### src/rtl/lbm_pkg.sv
// lbm_pkg: shared requester encodings and arbiter state type for the lattice write path
package lbm_pkg;
  typedef logic [1:0] src_t;
  localparam src_t SRC_COLLIDE = 2'd0;
  localparam src_t SRC_STREAM = 2'd1;
  localparam src_t SRC_BOUND = 2'd2;
  typedef enum logic {ARB, LOCKED} arb_state_t;
endpackage

### src/rtl/lbm_df_write_arbiter_mux3.sv
// mux3: 3:1 data mux driven by a 2-bit select (select 3 falls back to input a)
module mux3 #(
  parameter int W = 8
) (
  input  logic [1:0]   sel,
  input  logic [W-1:0] a,
  input  logic [W-1:0] b,
  input  logic [W-1:0] c,
  output logic [W-1:0] y
);
  assign y = sel == 2'd2 ? c : sel == 2'd1 ? b : a;
endmodule

### src/rtl/lbm_df_write_arbiter_rr_pick3.sv
// rr_pick3: round-robin picker over 3 requesters, searching last+1, last+2, last (mod 3); grant holds last when idle
module rr_pick3
  import lbm_pkg::*;
(
  input  logic [2:0] valid,
  input  src_t       last,
  output src_t       grant,
  output logic       any
);
  src_t n1, n2;
  logic [3:0] v;
  assign v = {1'b0, valid};
  assign n1 = last == SRC_BOUND ? SRC_COLLIDE : last + 2'd1;
  assign n2 = last == SRC_COLLIDE ? SRC_BOUND : last - 2'd1;
  assign grant = v[n1] ? n1 : v[n2] ? n2 : last;
  assign any = |valid;
endmodule

### src/rtl/lbm_df_write_arbiter.sv
// lbm_df_write_arbiter: burst-granular round-robin arbiter of 3 producers into a single-entry valid/ready output stage
module lbm_df_write_arbiter
  import lbm_pkg::*;
#(
  parameter int DATA_WIDTH = 64,
  parameter int ADDR_WIDTH = 12
) (
  input  logic                         clk,
  input  logic                         rst_n,
  input  logic [2:0]                   in_valid,
  input  logic [2:0]                   in_last,
  input  logic signed [DATA_WIDTH-1:0] in_data0,
  input  logic signed [DATA_WIDTH-1:0] in_data1,
  input  logic signed [DATA_WIDTH-1:0] in_data2,
  input  logic [ADDR_WIDTH-1:0]        in_addr0,
  input  logic [ADDR_WIDTH-1:0]        in_addr1,
  input  logic [ADDR_WIDTH-1:0]        in_addr2,
  output logic [2:0]                   in_ready,
  output logic [1:0]                   sel,
  output logic                         out_valid,
  output logic signed [DATA_WIDTH-1:0] out_data,
  output logic [ADDR_WIDTH-1:0]        out_addr,
  output logic [1:0]                   out_src,
  input  logic                         out_ready,
  output logic                         locked
);
  arb_state_t state;
  src_t last_grant, owner, pick, grant;
  logic any, load_en, accept;
  logic [3:0] v, l;
  logic [DATA_WIDTH+ADDR_WIDTH-1:0] mux_y;
  rr_pick3 u_pick (
    .valid(in_valid),
    .last (last_grant),
    .grant(pick),
    .any  (any)
  );
  mux3 #(.W(DATA_WIDTH + ADDR_WIDTH)) u_mux (
    .sel(sel),
    .a  ({in_data0, in_addr0}),
    .b  ({in_data1, in_addr1}),
    .c  ({in_data2, in_addr2}),
    .y  (mux_y)
  );
  assign v = {1'b0, in_valid};
  assign l = {1'b0, in_last};
  assign grant = state == LOCKED ? owner : any ? pick : last_grant;
  assign sel = grant;
  assign load_en = !out_valid || out_ready;
  assign accept = load_en && v[grant];
  assign in_ready = accept ? 3'b001 << grant : 3'b000;
  always_ff @(posedge clk or negedge rst_n) begin
    if (!rst_n) begin
      state <= ARB;
      last_grant <= SRC_BOUND;
      owner <= SRC_COLLIDE;
      locked <= 1'b0;
      out_valid <= 1'b0;
      out_data <= '0;
      out_addr <= '0;
      out_src <= SRC_COLLIDE;
    end else begin
      if (accept) begin
        out_valid <= 1'b1;
        {out_data, out_addr} <= mux_y;
        out_src <= grant;
      end else if (out_ready) begin
        out_valid <= 1'b0;
      end
      if (accept && l[grant]) begin
        last_grant <= grant;
        state <= ARB;
        locked <= 1'b0;
      end else if (accept && state == ARB) begin
        owner <= grant;
        state <= LOCKED;
        locked <= 1'b1;
      end
    end
  end
endmodule

### config.mk
export PLATFORM = asap7
export DESIGN_NAME = lbm_df_write_arbiter
export DESIGN_NICKNAME = d
export VERILOG_FILES = /design/src/rtl/lbm_pkg.sv /design/src/rtl/lbm_df_write_arbiter_mux3.sv /design/src/rtl/lbm_df_write_arbiter_rr_pick3.sv /design/src/rtl/lbm_df_write_arbiter.sv
export SDC_FILE = /design/constraint.sdc
export NUM_CORES = 1
export LEC_CHECK = 0
export BUFFER_PORTS_ARGS = -buffer_cell BUFx2_ASAP7_75t_R
export CAP_MARGIN = 20
export CORE_ASPECT_RATIO = 0.9
export CORE_MARGIN = 1
export CORE_UTILIZATION = 40
export CORNER = BC
export DETAILED_ROUTE_END_ITERATION = 12
export PLACE_DENSITY = 0.71
export SYNTH_ARGS = -nofsm -noshare
export SYNTH_HDL_FRONTEND = slang
export SYNTH_SLANG_ARGS = --single-unit
### constraint.sdc
# times in ps, capacitances in fF
create_clock -name clk -period 455 [get_ports clk]
set_input_delay 68.25 -clock clk [delete_from_list [all_inputs] [get_ports clk]]
set_output_delay 68.25 -clock clk [all_outputs]
set_load 0.5 [all_outputs]
==> out/metrics.csv, run 1 <==
stage;metric;value;unit
pwr;final total power;2.44;mW
clock_network;clk sinks;84;
pwr;Gate power share;0.696;
global_route;M2 usage;0.258;
critical_path;worst setup path category;reg -> out;
clock_network;post-CTS sizing;0;
global_route;first-pass GRT wire length;3.95;mm
clock_network;total CTS buffers;9;
global_route;Overall Global Routing Usage;0.116;
clock_network;worst-case clock buffer depth;2;
pwr;register share of total power;0.231;
clock_network;Clk Latency, worst-skew pair;48;ps
die;Initial Util;0.412;
critical_path;required time of the critical path;387;ps
die;io pins;322;
global_route;grt peak-use layer;M2;
die;Core Rows;49;
clock_network;CTS tree;done;
sta;crit share post-route;0.861;
die;die extent in y;15.6;um
sta;Finish-stage setup viols;0;
pwr;PwrDens;22300;nW/um2
detailed_routing;routed vias/inst;7.29;
sta;Final Hold Vio Count;0;
critical_path;Worst R2R Path Depth;9;
synth;Syn Area/Cell;0.122;um2
detailed_routing;vias;8250;
detailed_routing;Initial DRT Pass Iterations;4;
synth;Post-Syn Instances;670;
pwr;Sw Pwr;975;uW
finish;final core occ;0.551;
sta;Final Max Tran Viols;0;
die;die area;266;um2
sta;Clock Skew;2.82;ps
synth;register area share after synthesis;0.389;
sta;fmax;2550;MHz
critical_path;crit-path max FO;79;
global_route;pin count of the biggest net entering global routing;85;
sta;setup ws final;63.3;ps
critical_path;critical path endpoint category;output port;
pwr;Leak;53.8;nW
synth;Synth Cell Area;81.9;um2
sta;crit path time final;392;ps
detailed_routing;Avg WL per Cell;2.32;um
die;core area;199;um2
pwr;internal power;1.46;mW
critical_path;Data arrival, critical path;323;ps
placement;Post-Place Worst Slack;118;ps
placement;Final Wtd Congestion;0.570;
global_route;vias in the first global route;7441;
placement;HPWL after detailed placement;1.88;mm
sta;actual slew at the worst max-slew pin;230;ps
finish;n_diodes;0;
clock_network;depth of the CTS H-tree;3;
sta;Max-slew headroom;0.281;
finish;share of cells above drive strength 1;0.428;
finish;synth-to-layout area growth;33.6;%
clock_network;Worst-path clk slew;21;ps
synth;flops & latches, synth;84;
global_route;GR Util M3;0.208;
synth;Synth cell types;28;
global_route;total grt overflow;0;
clock_network;CTS root buffer;BUFx4;
pwr;peak supply drop;6.54;mV
sta;post-route setup TNS;0;ps
pwr;clock share of power;0.073;
flow_run;maxcap violations;0;
sta;RSZ-0062 raised after global routing;no;
finish;fillcell total;1206;
synth;Syn. warnings;1;
global_route;GR Util M4;0.0626;
die;Die X;17.1;um
placement;port bufs;321;
pwr;Sw Ratio;0.400;
detailed_routing;DRC violations left;0;
critical_path;crit start category;register;
clock_network;Setup Fix Bufs, Post-CTS;0;
detailed_routing;final WL;2.63;mm
detailed_routing;Routed Antenna Nets;0;
worst_hold_path;HP Class;in -> async;
status;status;finished clean;
clock_network;CTS Hold Bufs;0;
finish;NumNets Final;1266;
detailed_routing;Starting DRT DRC Count;239;
==> cells in the final DEF (no fill, tap or decap), drive strengths merged <==
cell / Yosys / layout
OA22: 1 / 1
OA21: 4 / 4
AND2: 6 / 6
AND4: 3 / 3
NOR2: 5 / 5
OR3: 78 / 78
AO21: 233 / 233
AND5: 1 / 1
INV: 86 / 91
DFFASRHQN: 84 / 84
OAI22: 1 / 1
TIEHI: 1 / 84
BUF: 68 / 344
AOI21: 6 / 6
OR2: 1 / 1
AND3: 7 / 7
OR5: 1 / 1
OA31: 1 / 1
NAND2: 5 / 5
OA211: 77 / 77
NAND3: 1 / 1
==> cells by family after synthesis <==
kind of cell	Yosys count	share of synthesized area
buffers and inverters	154	0.114
other	1	0.000534
DFF	84	0.389
and+or+nand+nor	108	0.119
AOI/OAI and AO/OA	323	0.378
==> synthesized netlist by cell type <==
cell         number  area (um2)
OR2x2             1      0.0875
AND3x1            7       0.612
OAI22x1           1       0.146
INVx2             1      0.0583
NAND3x1           1       0.160
DFFASRHQNx1      84        31.8
NAND2x1           5       0.437
AOI21x1           6       0.700
OA22x2            1       0.146
BUFx2            47        3.43
AND4x1            3       0.306
OA31x2            1       0.219
AND2x2            5       0.437
OA21x2            4       0.408
OR3x1            78        6.82
BUFx6f            3       0.437
INVx3             1      0.0729
BUFx3            16        1.40
TIEHIx1           1      0.0437
INVx1            84        3.67
OA211x2          77        8.98
AND5x1            1       0.117
NOR2x2            1       0.146
AND2x4            1       0.146
AO21x1          233        20.4
OR5x1             1       0.117
BUFx4f            2       0.233
NOR2x1            4       0.350
==> cell type report <==
class                           count  area [um2]  area share
Inverter                           86        3.81      0.0348
Tap cell                           98        2.86      0.0261
Clock buffer                       11        1.27      0.0116
Clock inverter                      5       0.423     0.00387
Timing Repair Buffer              333        24.7       0.226
Tie cell                           84        3.67      0.0336
Sequential cell                    84        31.8       0.291
Multi-Input combinational cell    431        40.8       0.373
==> through the flow <==
step | cell area [um2] | std cells | hold WS (ps)
after floorplan | 85.5 | 753 | 38.6
after global placement | 108 | 1116 | 41.1
after detailed placement | 108 | 1116 | 40.4
after CTS | 109 | 1132 | 37.8
after global routing | 109 | 1132 | 27.9
final | 109 | 1132 | 27.4
==> state kept, by name (all words and copies together) (netlist names) <==
register / flops
owner: 2
out_data: 64
out_src: 2
out_addr: 12
last_grant: 2
out_valid: 1
state: 1
==> routing by layer <==
metal | routed length, um | share of wire
M4 | 462 | 0.18
M6 | 0 | 0
M3 | 1110 | 0.42
M7 | 0 | 0
M5 | 187 | 0.071
M2 | 869 | 0.33
==> worst max-delay path, cell delays in order (launching register included) <==
cell and delay, ps:
DFFASRHQNx1 86, NOR2x1 20, AO21x1 20, AOI21x1 17, INVx2 9, BUFx3 35, BUFx2 39
==> final timing paths <==
path | start | endpoint | slack, ps
max in group asynchronous | rst_n | last_grant[1]$_DFFE_PN1P_ | 343
worst max register to register | state$_DFFE_PN0P_ | out_data[41]$_DFFE_PN0P_ | 102
worst max-delay path | state$_DFFE_PN0P_ | sel[0] | 63
min in group clk | owner[0]$_DFFE_PN0P_ | owner[0]$_DFFE_PN0P_ | 41
worst min register to register | owner[0]$_DFFE_PN0P_ | owner[0]$_DFFE_PN0P_ | 41
worst min-delay path | rst_n | out_data[37]$_DFFE_PN0P_ | 27
==> power groups by stage <==
stage / clock [mW] / sequential [mW] / combinational, mW
final: 0.179 / 0.563 / 1.70
after global routing: 0.188 / 0.569 / 1.77
after CTS: 0.181 / 0.563 / 1.69
after detailed placement: 0 / 0.571 / 1.68
after global placement: 0 / 0.570 / 1.67
after floorplan: 0 / 0.558 / 1.41
(Power assumes the default switching activity.)
==> run 2, diff against run 1 <==
- PLACE_DENSITY: 0.71 -> default
- PLACE_DENSITY_LB_ADDON: default -> 0.05
==> run 2 against run 1 <==
  * Sequential power hardly changed
  * Clock-buffer cell count fell by 1
  * Die area unchanged
  * Largest power group unchanged
  * Worst setup slack lost 24 ps
  * Via count fell by 1.5%
  * Critical endpoint is now in_ready[1]
==> out/metrics.csv, run 2 (synthesis results as in run 1) <==
stage;metric;value;unit;change
clock_network;CTS tree;done;;
clock_network;Worst-path clk slew;23;ps;about the same
clock_network;depth of the CTS H-tree;3;;unchanged
finish;area of the multi-input gates;40.8;um2;unchanged
finish;NumNets Final;1265;;-0.079%
critical_path;Worst R2R Path Depth;7;;-2
sta;Final Max Tran Viols;0;;unchanged
detailed_routing;Avg WL per Cell;2.36;um;+1.6%
placement;Post-Place Worst Slack;82.8;ps;-35.6 ps
clock_network;worst-case clock buffer depth;2;;unchanged
sta;setup ws final;39.2;ps;-24.1 ps
critical_path;CP max stage cell;DFFASRHQNx1;;
die;Core Rows;49;;unchanged
critical_path;Data arrival, critical path;348;ps;+24 ps
critical_path;worst setup path category;reg -> out;;
finish;Largest regs;out_data (64), out_addr (12);;
finish;register area;31.8;um2;unchanged
finish;most frequent cells in the layout;321 x BUFx2, 233 x AO21x1, 84 x INVx1, 84 x DFFASRHQNx1, 84 x TIEHIx1;;
sta;Clock Skew;4.08;ps;+1.26 ps
critical_path;crit-path max FO;48;;-39%
critical_path;worst r2r src;state$_DFFE_PN0P_;;
status;status;finished clean;;
detailed_routing;DRC violations left;0;;unchanged
worst_hold_path;HP Class;in -> async;;
finish;share of cells above drive strength 1;0.428;;-0.000553
detailed_routing;Initial DRT Pass Iterations;4;;unchanged
sta;Max-slew headroom;0.250;;-0.0310
sta;actual slew at the worst max-slew pin;240;ps;+9.92 ps
global_route;Overall Global Routing Usage;0.119;;+0.00214
finish;fillcell total;1258;;+4.3%
critical_path;Critical R2R Capture;out_data[31]$_DFFE_PN0P_;;
detailed_routing;routed vias/inst;7.18;;-1.4%
detailed_routing;final WL;2.67;mm;+1.5%
pwr;PwrDens;22300;nW/um2;+0.13%
global_route;vias in the first global route;7448;;+0.094%
finish;max reg flops;64;;unchanged
global_route;total grt overflow;0;;unchanged
pwr;peak supply drop;7.82;mV;+20%
clock_network;clk sinks;84;;unchanged
pwr;final total power;2.44;mW;about the same
placement;Inst Count DP;1115;;-0.090%
critical_path;r2r setup slk;67;ps;-34 ps
clock_network;Setup Fix Bufs, Post-CTS;0;;unchanged
finish;n_diodes;0;;unchanged
critical_path;required time of the critical path;387;ps;about the same
critical_path;Critical Path Max Stage Delay;84;ps;-2 ps
sta;post-route setup TNS;0;ps;unchanged
critical_path;crit start category;register;;
die;die extent in y;15.6;um;unchanged
clock_network;total CTS buffers;9;;unchanged
sta;RSZ-0062 raised after global routing;no;;
critical_path;CP Cell Sequence;NAND2x1, OA31x2, AND3x1, OA22x2, AND2x2, BUFx2;;
critical_path;critical path endpoint category;output port;;
global_route;pin count of the biggest net entering global routing;80;;-5.9%
detailed_routing;Routed Antenna Nets;0;;unchanged
global_route;first-pass GRT wire length;3.98;mm;+0.71%
finish;most common cell after layout, fill and taps aside;BUFx2;;
die;core area;199;um2;unchanged
sta;crit path time final;416;ps;+24.1 ps
finish;Largest Register;out_data;;
sta;crit share post-route;0.914;;+0.0530
clock_network;Clk Latency, worst-skew pair;50;ps;about the same
die;die area;266;um2;unchanged
pwr;Leak;53.5;nW;-0.56%
finish;Design Area, Final;109;um2;-0.19%
detailed_routing;vias;8124;;-1.5%
die;io pins;322;;unchanged
clock_network;post-CTS sizing;0;;unchanged
clock_network;CTS Hold Bufs;0;;unchanged
placement;port bufs;321;;unchanged
finish;synth-to-layout area growth;33.3;%;
clock_network;CTS root buffer;BUFx4;;
flow_run;maxcap violations;0;;unchanged
sta;Finish-stage setup viols;0;;unchanged
critical_path;CP Buf/Inv Count;1;;-2
placement;Final Wtd Congestion;0.557;;-2.3%
sta;fmax;2410;MHz;-5.8%
placement;HPWL after detailed placement;1.85;mm;-1.2%
placement;Area after DPL;107;um2;-0.19%
detailed_routing;Starting DRT DRC Count;213;;-11%
finish;Non-Filler Instances;1131;;-0.088%
die;Die X;17.1;um;unchanged
die;Initial Util;0.412;;unchanged
sta;Final Hold Vio Count;0;;unchanged
critical_path;delay-heaviest family, CP;compound AO/OA/AOI/OAI gates;;
run 2: changes by cell type in the layout (fill, tap and decap cells not counted):
| cell | change |
|---|---|
| BUFx6f | -2 |
| INVx4 | -3 |
| BUFx12 | +1 |
| BUFx3 | +1 |
| INVx3 | +1 |
| BUFx8 | -2 |
| INVx5 | +3 |
run 2: where the power goes:
part / switching (mW) / internal (mW) / leakage (nW)
Clock: 0.109 / 0.0713 / 1.32
Combinational: 0.812 / 0.883 / 42.5
Sequential: 0.0584 / 0.504 / 9.76
Total: 0.979 / 1.46 / 53.5
run 2: area by class of cell:
type / instances / area share
clock inverters: 6 / 0.00494
flip-flops and latches: 84 / 0.292
clock buffers: 10 / 0.0105
multi-input cells: 431 / 0.373
inverters: 86 / 0.0349
repair buffers: 332 / 0.225
tie cells: 84 / 0.0336
well taps: 98 / 0.0262
run 2: routing by layer:
metal | wire [um] | track usage | vias to the layer above
M1 | - | - | 2991
M2 | 930 | 0.268 | 4229
M3 | 1100 | 0.203 | 716
M4 | 406 | 0.0585 | 188
M5 | 234 | 0.0616 | 0
M6 | 0 | 0 | 0
M7 | 0 | 0 | -
run 2: how the worst max path moves through the flow:
stage                          endpoint               from  depth (start not counted)  slack, ps
6_report                    in_ready[1]  state$_DFFE_PN0P_                          6         39
5_1_grt                     in_ready[1]  state$_DFFE_PN0P_                          6         27
4_1_cts                     in_ready[1]  state$_DFFE_PN0P_                          7         40
3_5_place_dp   out_data[17]$_DFFE_PN0P_        in_valid[1]                          9         83
3_3_place_gp   out_data[17]$_DFFE_PN0P_        in_valid[1]                          9         84
2_1_floorplan               in_ready[0]        in_valid[1]                          9        166
run 2: through the flow:
step                 util  hold WS [ps]
global placement    0.541          40.3
global route        0.550          31.9
floorplan               -          38.6
finish              0.550          32.8
detailed placement  0.541          40.2
CTS                 0.550          35.7
==> run 3, diff against run 2 <==
- PLACE_DENSITY: default -> 0.77
- PLACE_DENSITY_LB_ADDON: 0.05 -> default
==> run 3 against run 2 <==
  * Flip-flop and latch count unchanged
  * Utilization is 0.095 points lower
  * Critical path depth unchanged
==> out/metrics.csv, run 3 (synthesis results as in run 1) <==
stage;metric;value;unit;change
status;status;finished clean;;
detailed_routing;final WL;2.59;mm;-2.9%
global_route;first-pass GRT wire length;3.85;mm;-3.2%
pwr;Leak;53.3;nW;-0.48%
finish;NumNets Final;1267;;+0.16%
placement;port bufs;321;;unchanged
finish;share of cells above drive strength 1;0.428;;+0.000553
finish;register area;31.8;um2;unchanged
global_route;vias in the first global route;7420;;-0.38%
sta;Final Hold Vio Count;0;;unchanged
sta;post-route setup TNS;0;ps;unchanged
critical_path;worst r2r src;state$_DFFE_PN0P_;;
die;Die X;17.1;um;unchanged
detailed_routing;Avg WL per Cell;2.29;um;-3.0%
detailed_routing;Starting DRT DRC Count;222;;+4.2%
sta;crit path time final;399;ps;-16.7 ps
sta;RSZ-0062 raised after global routing;no;;
pwr;peak supply drop;6.30;mV;-20%
critical_path;Worst R2R Path Depth;7;;unchanged
finish;most frequent cells in the layout;323 x BUFx2, 233 x AO21x1, 84 x INVx1, 84 x DFFASRHQNx1, 84 x TIEHIx1;;
global_route;pin count of the biggest net entering global routing;80;;unchanged
pwr;clock share of power;0.065;;-0.009
critical_path;critical path startpoint;state$_DFFE_PN0P_;;
clock_network;Setup Fix Bufs, Post-CTS;0;;unchanged
critical_path;required time of the critical path;387;ps;about the same
placement;Final Wtd Congestion;0.568;;+2.0%
detailed_routing;Routed Antenna Nets;0;;unchanged
finish;Largest Register;out_data;;
detailed_routing;DRC violations left;0;;unchanged
finish;area of the multi-input gates;40.8;um2;unchanged
clock_network;total CTS buffers;9;;unchanged
clock_network;worst-case clock buffer depth;2;;unchanged
clock_network;clk sinks;84;;unchanged
sta;crit share post-route;0.877;;-0.0368
die;Core Rows;49;;unchanged
sta;Max-slew headroom;0.365;;+0.115
detailed_routing;Initial DRT Pass Iterations;4;;unchanged
critical_path;worst setup path category;reg -> out;;
pwr;Sw Pwr;969;uW;-1.0%
critical_path;Data arrival, critical path;331;ps;-17 ps
clock_network;CTS root buffer;BUFx4;;
finish;max reg flops;64;;unchanged
clock_network;Worst-path clk slew;21;ps;-2 ps
die;die area;266;um2;unchanged
detailed_routing;routed vias/inst;7.26;;+1.0%
detailed_routing;vias;8216;;+1.1%
pwr;Sw Ratio;0.402;;about the same
die;die extent in y;15.6;um;unchanged
clock_network;depth of the CTS H-tree;3;;unchanged
critical_path;crit-path max FO;27;;-44%
sta;actual slew at the worst max-slew pin;203;ps;-36.9 ps
finish;Largest regs;out_data (64), out_addr (12);;
pwr;internal power;1.44;mW;-1.0%
clock_network;Clk Latency, worst-skew pair;48;ps;about the same
finish;fillcell total;1132;;-10%
critical_path;Critical R2R Capture;out_data[10]$_DFFE_PN0P_;;
finish;n_diodes;0;;unchanged
clock_network;post-CTS sizing;0;;unchanged
clock_network;CTS Hold Bufs;0;;unchanged
critical_path;crit start category;register;;
die;Initial Util;0.412;;unchanged
sta;Final Max Tran Viols;0;;unchanged
die;core area;199;um2;unchanged
pwr;PwrDens;22100;nW/um2;-0.84%
worst_hold_path;HP Class;in -> async;;
pwr;final total power;2.41;mW;-1.0%
clock_network;CTS tree;done;;
finish;most common cell after layout, fill and taps aside;BUFx2;;
die;io pins;322;;unchanged
flow_run;maxcap violations;0;;unchanged
global_route;total grt overflow;0;;unchanged
critical_path;r2r setup slk;65;ps;-3 ps
pwr;Gate power share;0.702;;+0.007
sta;fmax;2510;MHz;+4.2%
critical_path;critical path endpoint category;output port;;
sta;Finish-stage setup viols;0;;unchanged
pwr;register share of total power;0.233;;+0.002
global_route;Overall Global Routing Usage;0.114;;-0.00504
sta;Clock Skew;3.01;ps;-1.07 ps
placement;HPWL after detailed placement;1.88;mm;+1.7%
critical_path;worst setup path end;in_ready[1];;
finish;synth-to-layout area growth;33.1;%;
-- run 3: changes by cell type in the layout (fill, tap and decap cells not counted), sizes merged --
cell,previous run,this run
BUF,342,345
INV,92,90
-- run 3: worst max-delay path, stage by stage (launching register included) --
cell and delay (ps):
DFFASRHQNx1 85, NAND2x1 27, OA31x2 51, AND3x1 31, OA22x2 40, AND2x2 25
BUFx2 14
-- run 3: layer usage --
layer  track usage  routed length [um]  vias up
M6               0                   0        0
M7               0                   0        -
M3           0.200                1090      798
M1               -                   -     2994
M4          0.0618                 446      196
M2           0.253                 850     4228
M5          0.0497                 203        0
-- run 3: power groups by stage --
stage,Combinational [mW],Clock [mW],Sequential (mW)
after detailed placement,1.68,0,0.572
after global routing,1.76,0.167,0.568
final,1.69,0.157,0.562
after global placement,1.67,0,0.569
after CTS,1.68,0.160,0.563
after floorplan,1.41,0,0.558
-- run 3: final cells by class --
cell class / count / area share
sequential: 84 / 0.292
inverter: 86 / 0.0349
timing repair buffer: 334 / 0.226
clock buffer: 11 / 0.00976
clock inverter: 4 / 0.00294
tap: 98 / 0.0262
tie: 84 / 0.0337
multi-input combinational: 431 / 0.374
-- run 3: how the worst min path moves through the flow --
stage | from | endpoint | slack, ps | cells past startpoint
final | rst_n | out_data[35]$_DFFE_PN0P_ | 36 | 1
after global routing | rst_n | out_data[35]$_DFFE_PN0P_ | 38 | 1
after CTS | owner[0]$_DFFE_PN0P_ | owner[0]$_DFFE_PN0P_ | 41 | 1
after detailed placement | owner[0]$_DFFE_PN0P_ | owner[0]$_DFFE_PN0P_ | 40 | 1
after global placement | owner[0]$_DFFE_PN0P_ | owner[0]$_DFFE_PN0P_ | 40 | 1
after floorplan | owner[0]$_DFFE_PN0P_ | owner[0]$_DFFE_PN0P_ | 39 | 1
-- run 3: metrics by stage --
step / instance area, um2 / hold slack (ps) / setup WS [ps] / std cells / util
floorplan: 85.5 / 38.6 / 166 / 753 / -
global placement: 108 / 40.2 / 108 / 1117 / 0.542
detailed placement: 108 / 40.0 / 104 / 1117 / 0.542
CTS: 109 / 40.7 / 53.9 / 1132 / 0.549
global route: 109 / 38.2 / 44.5 / 1132 / 0.549
finish: 109 / 36.4 / 55.9 / 1132 / 0.549
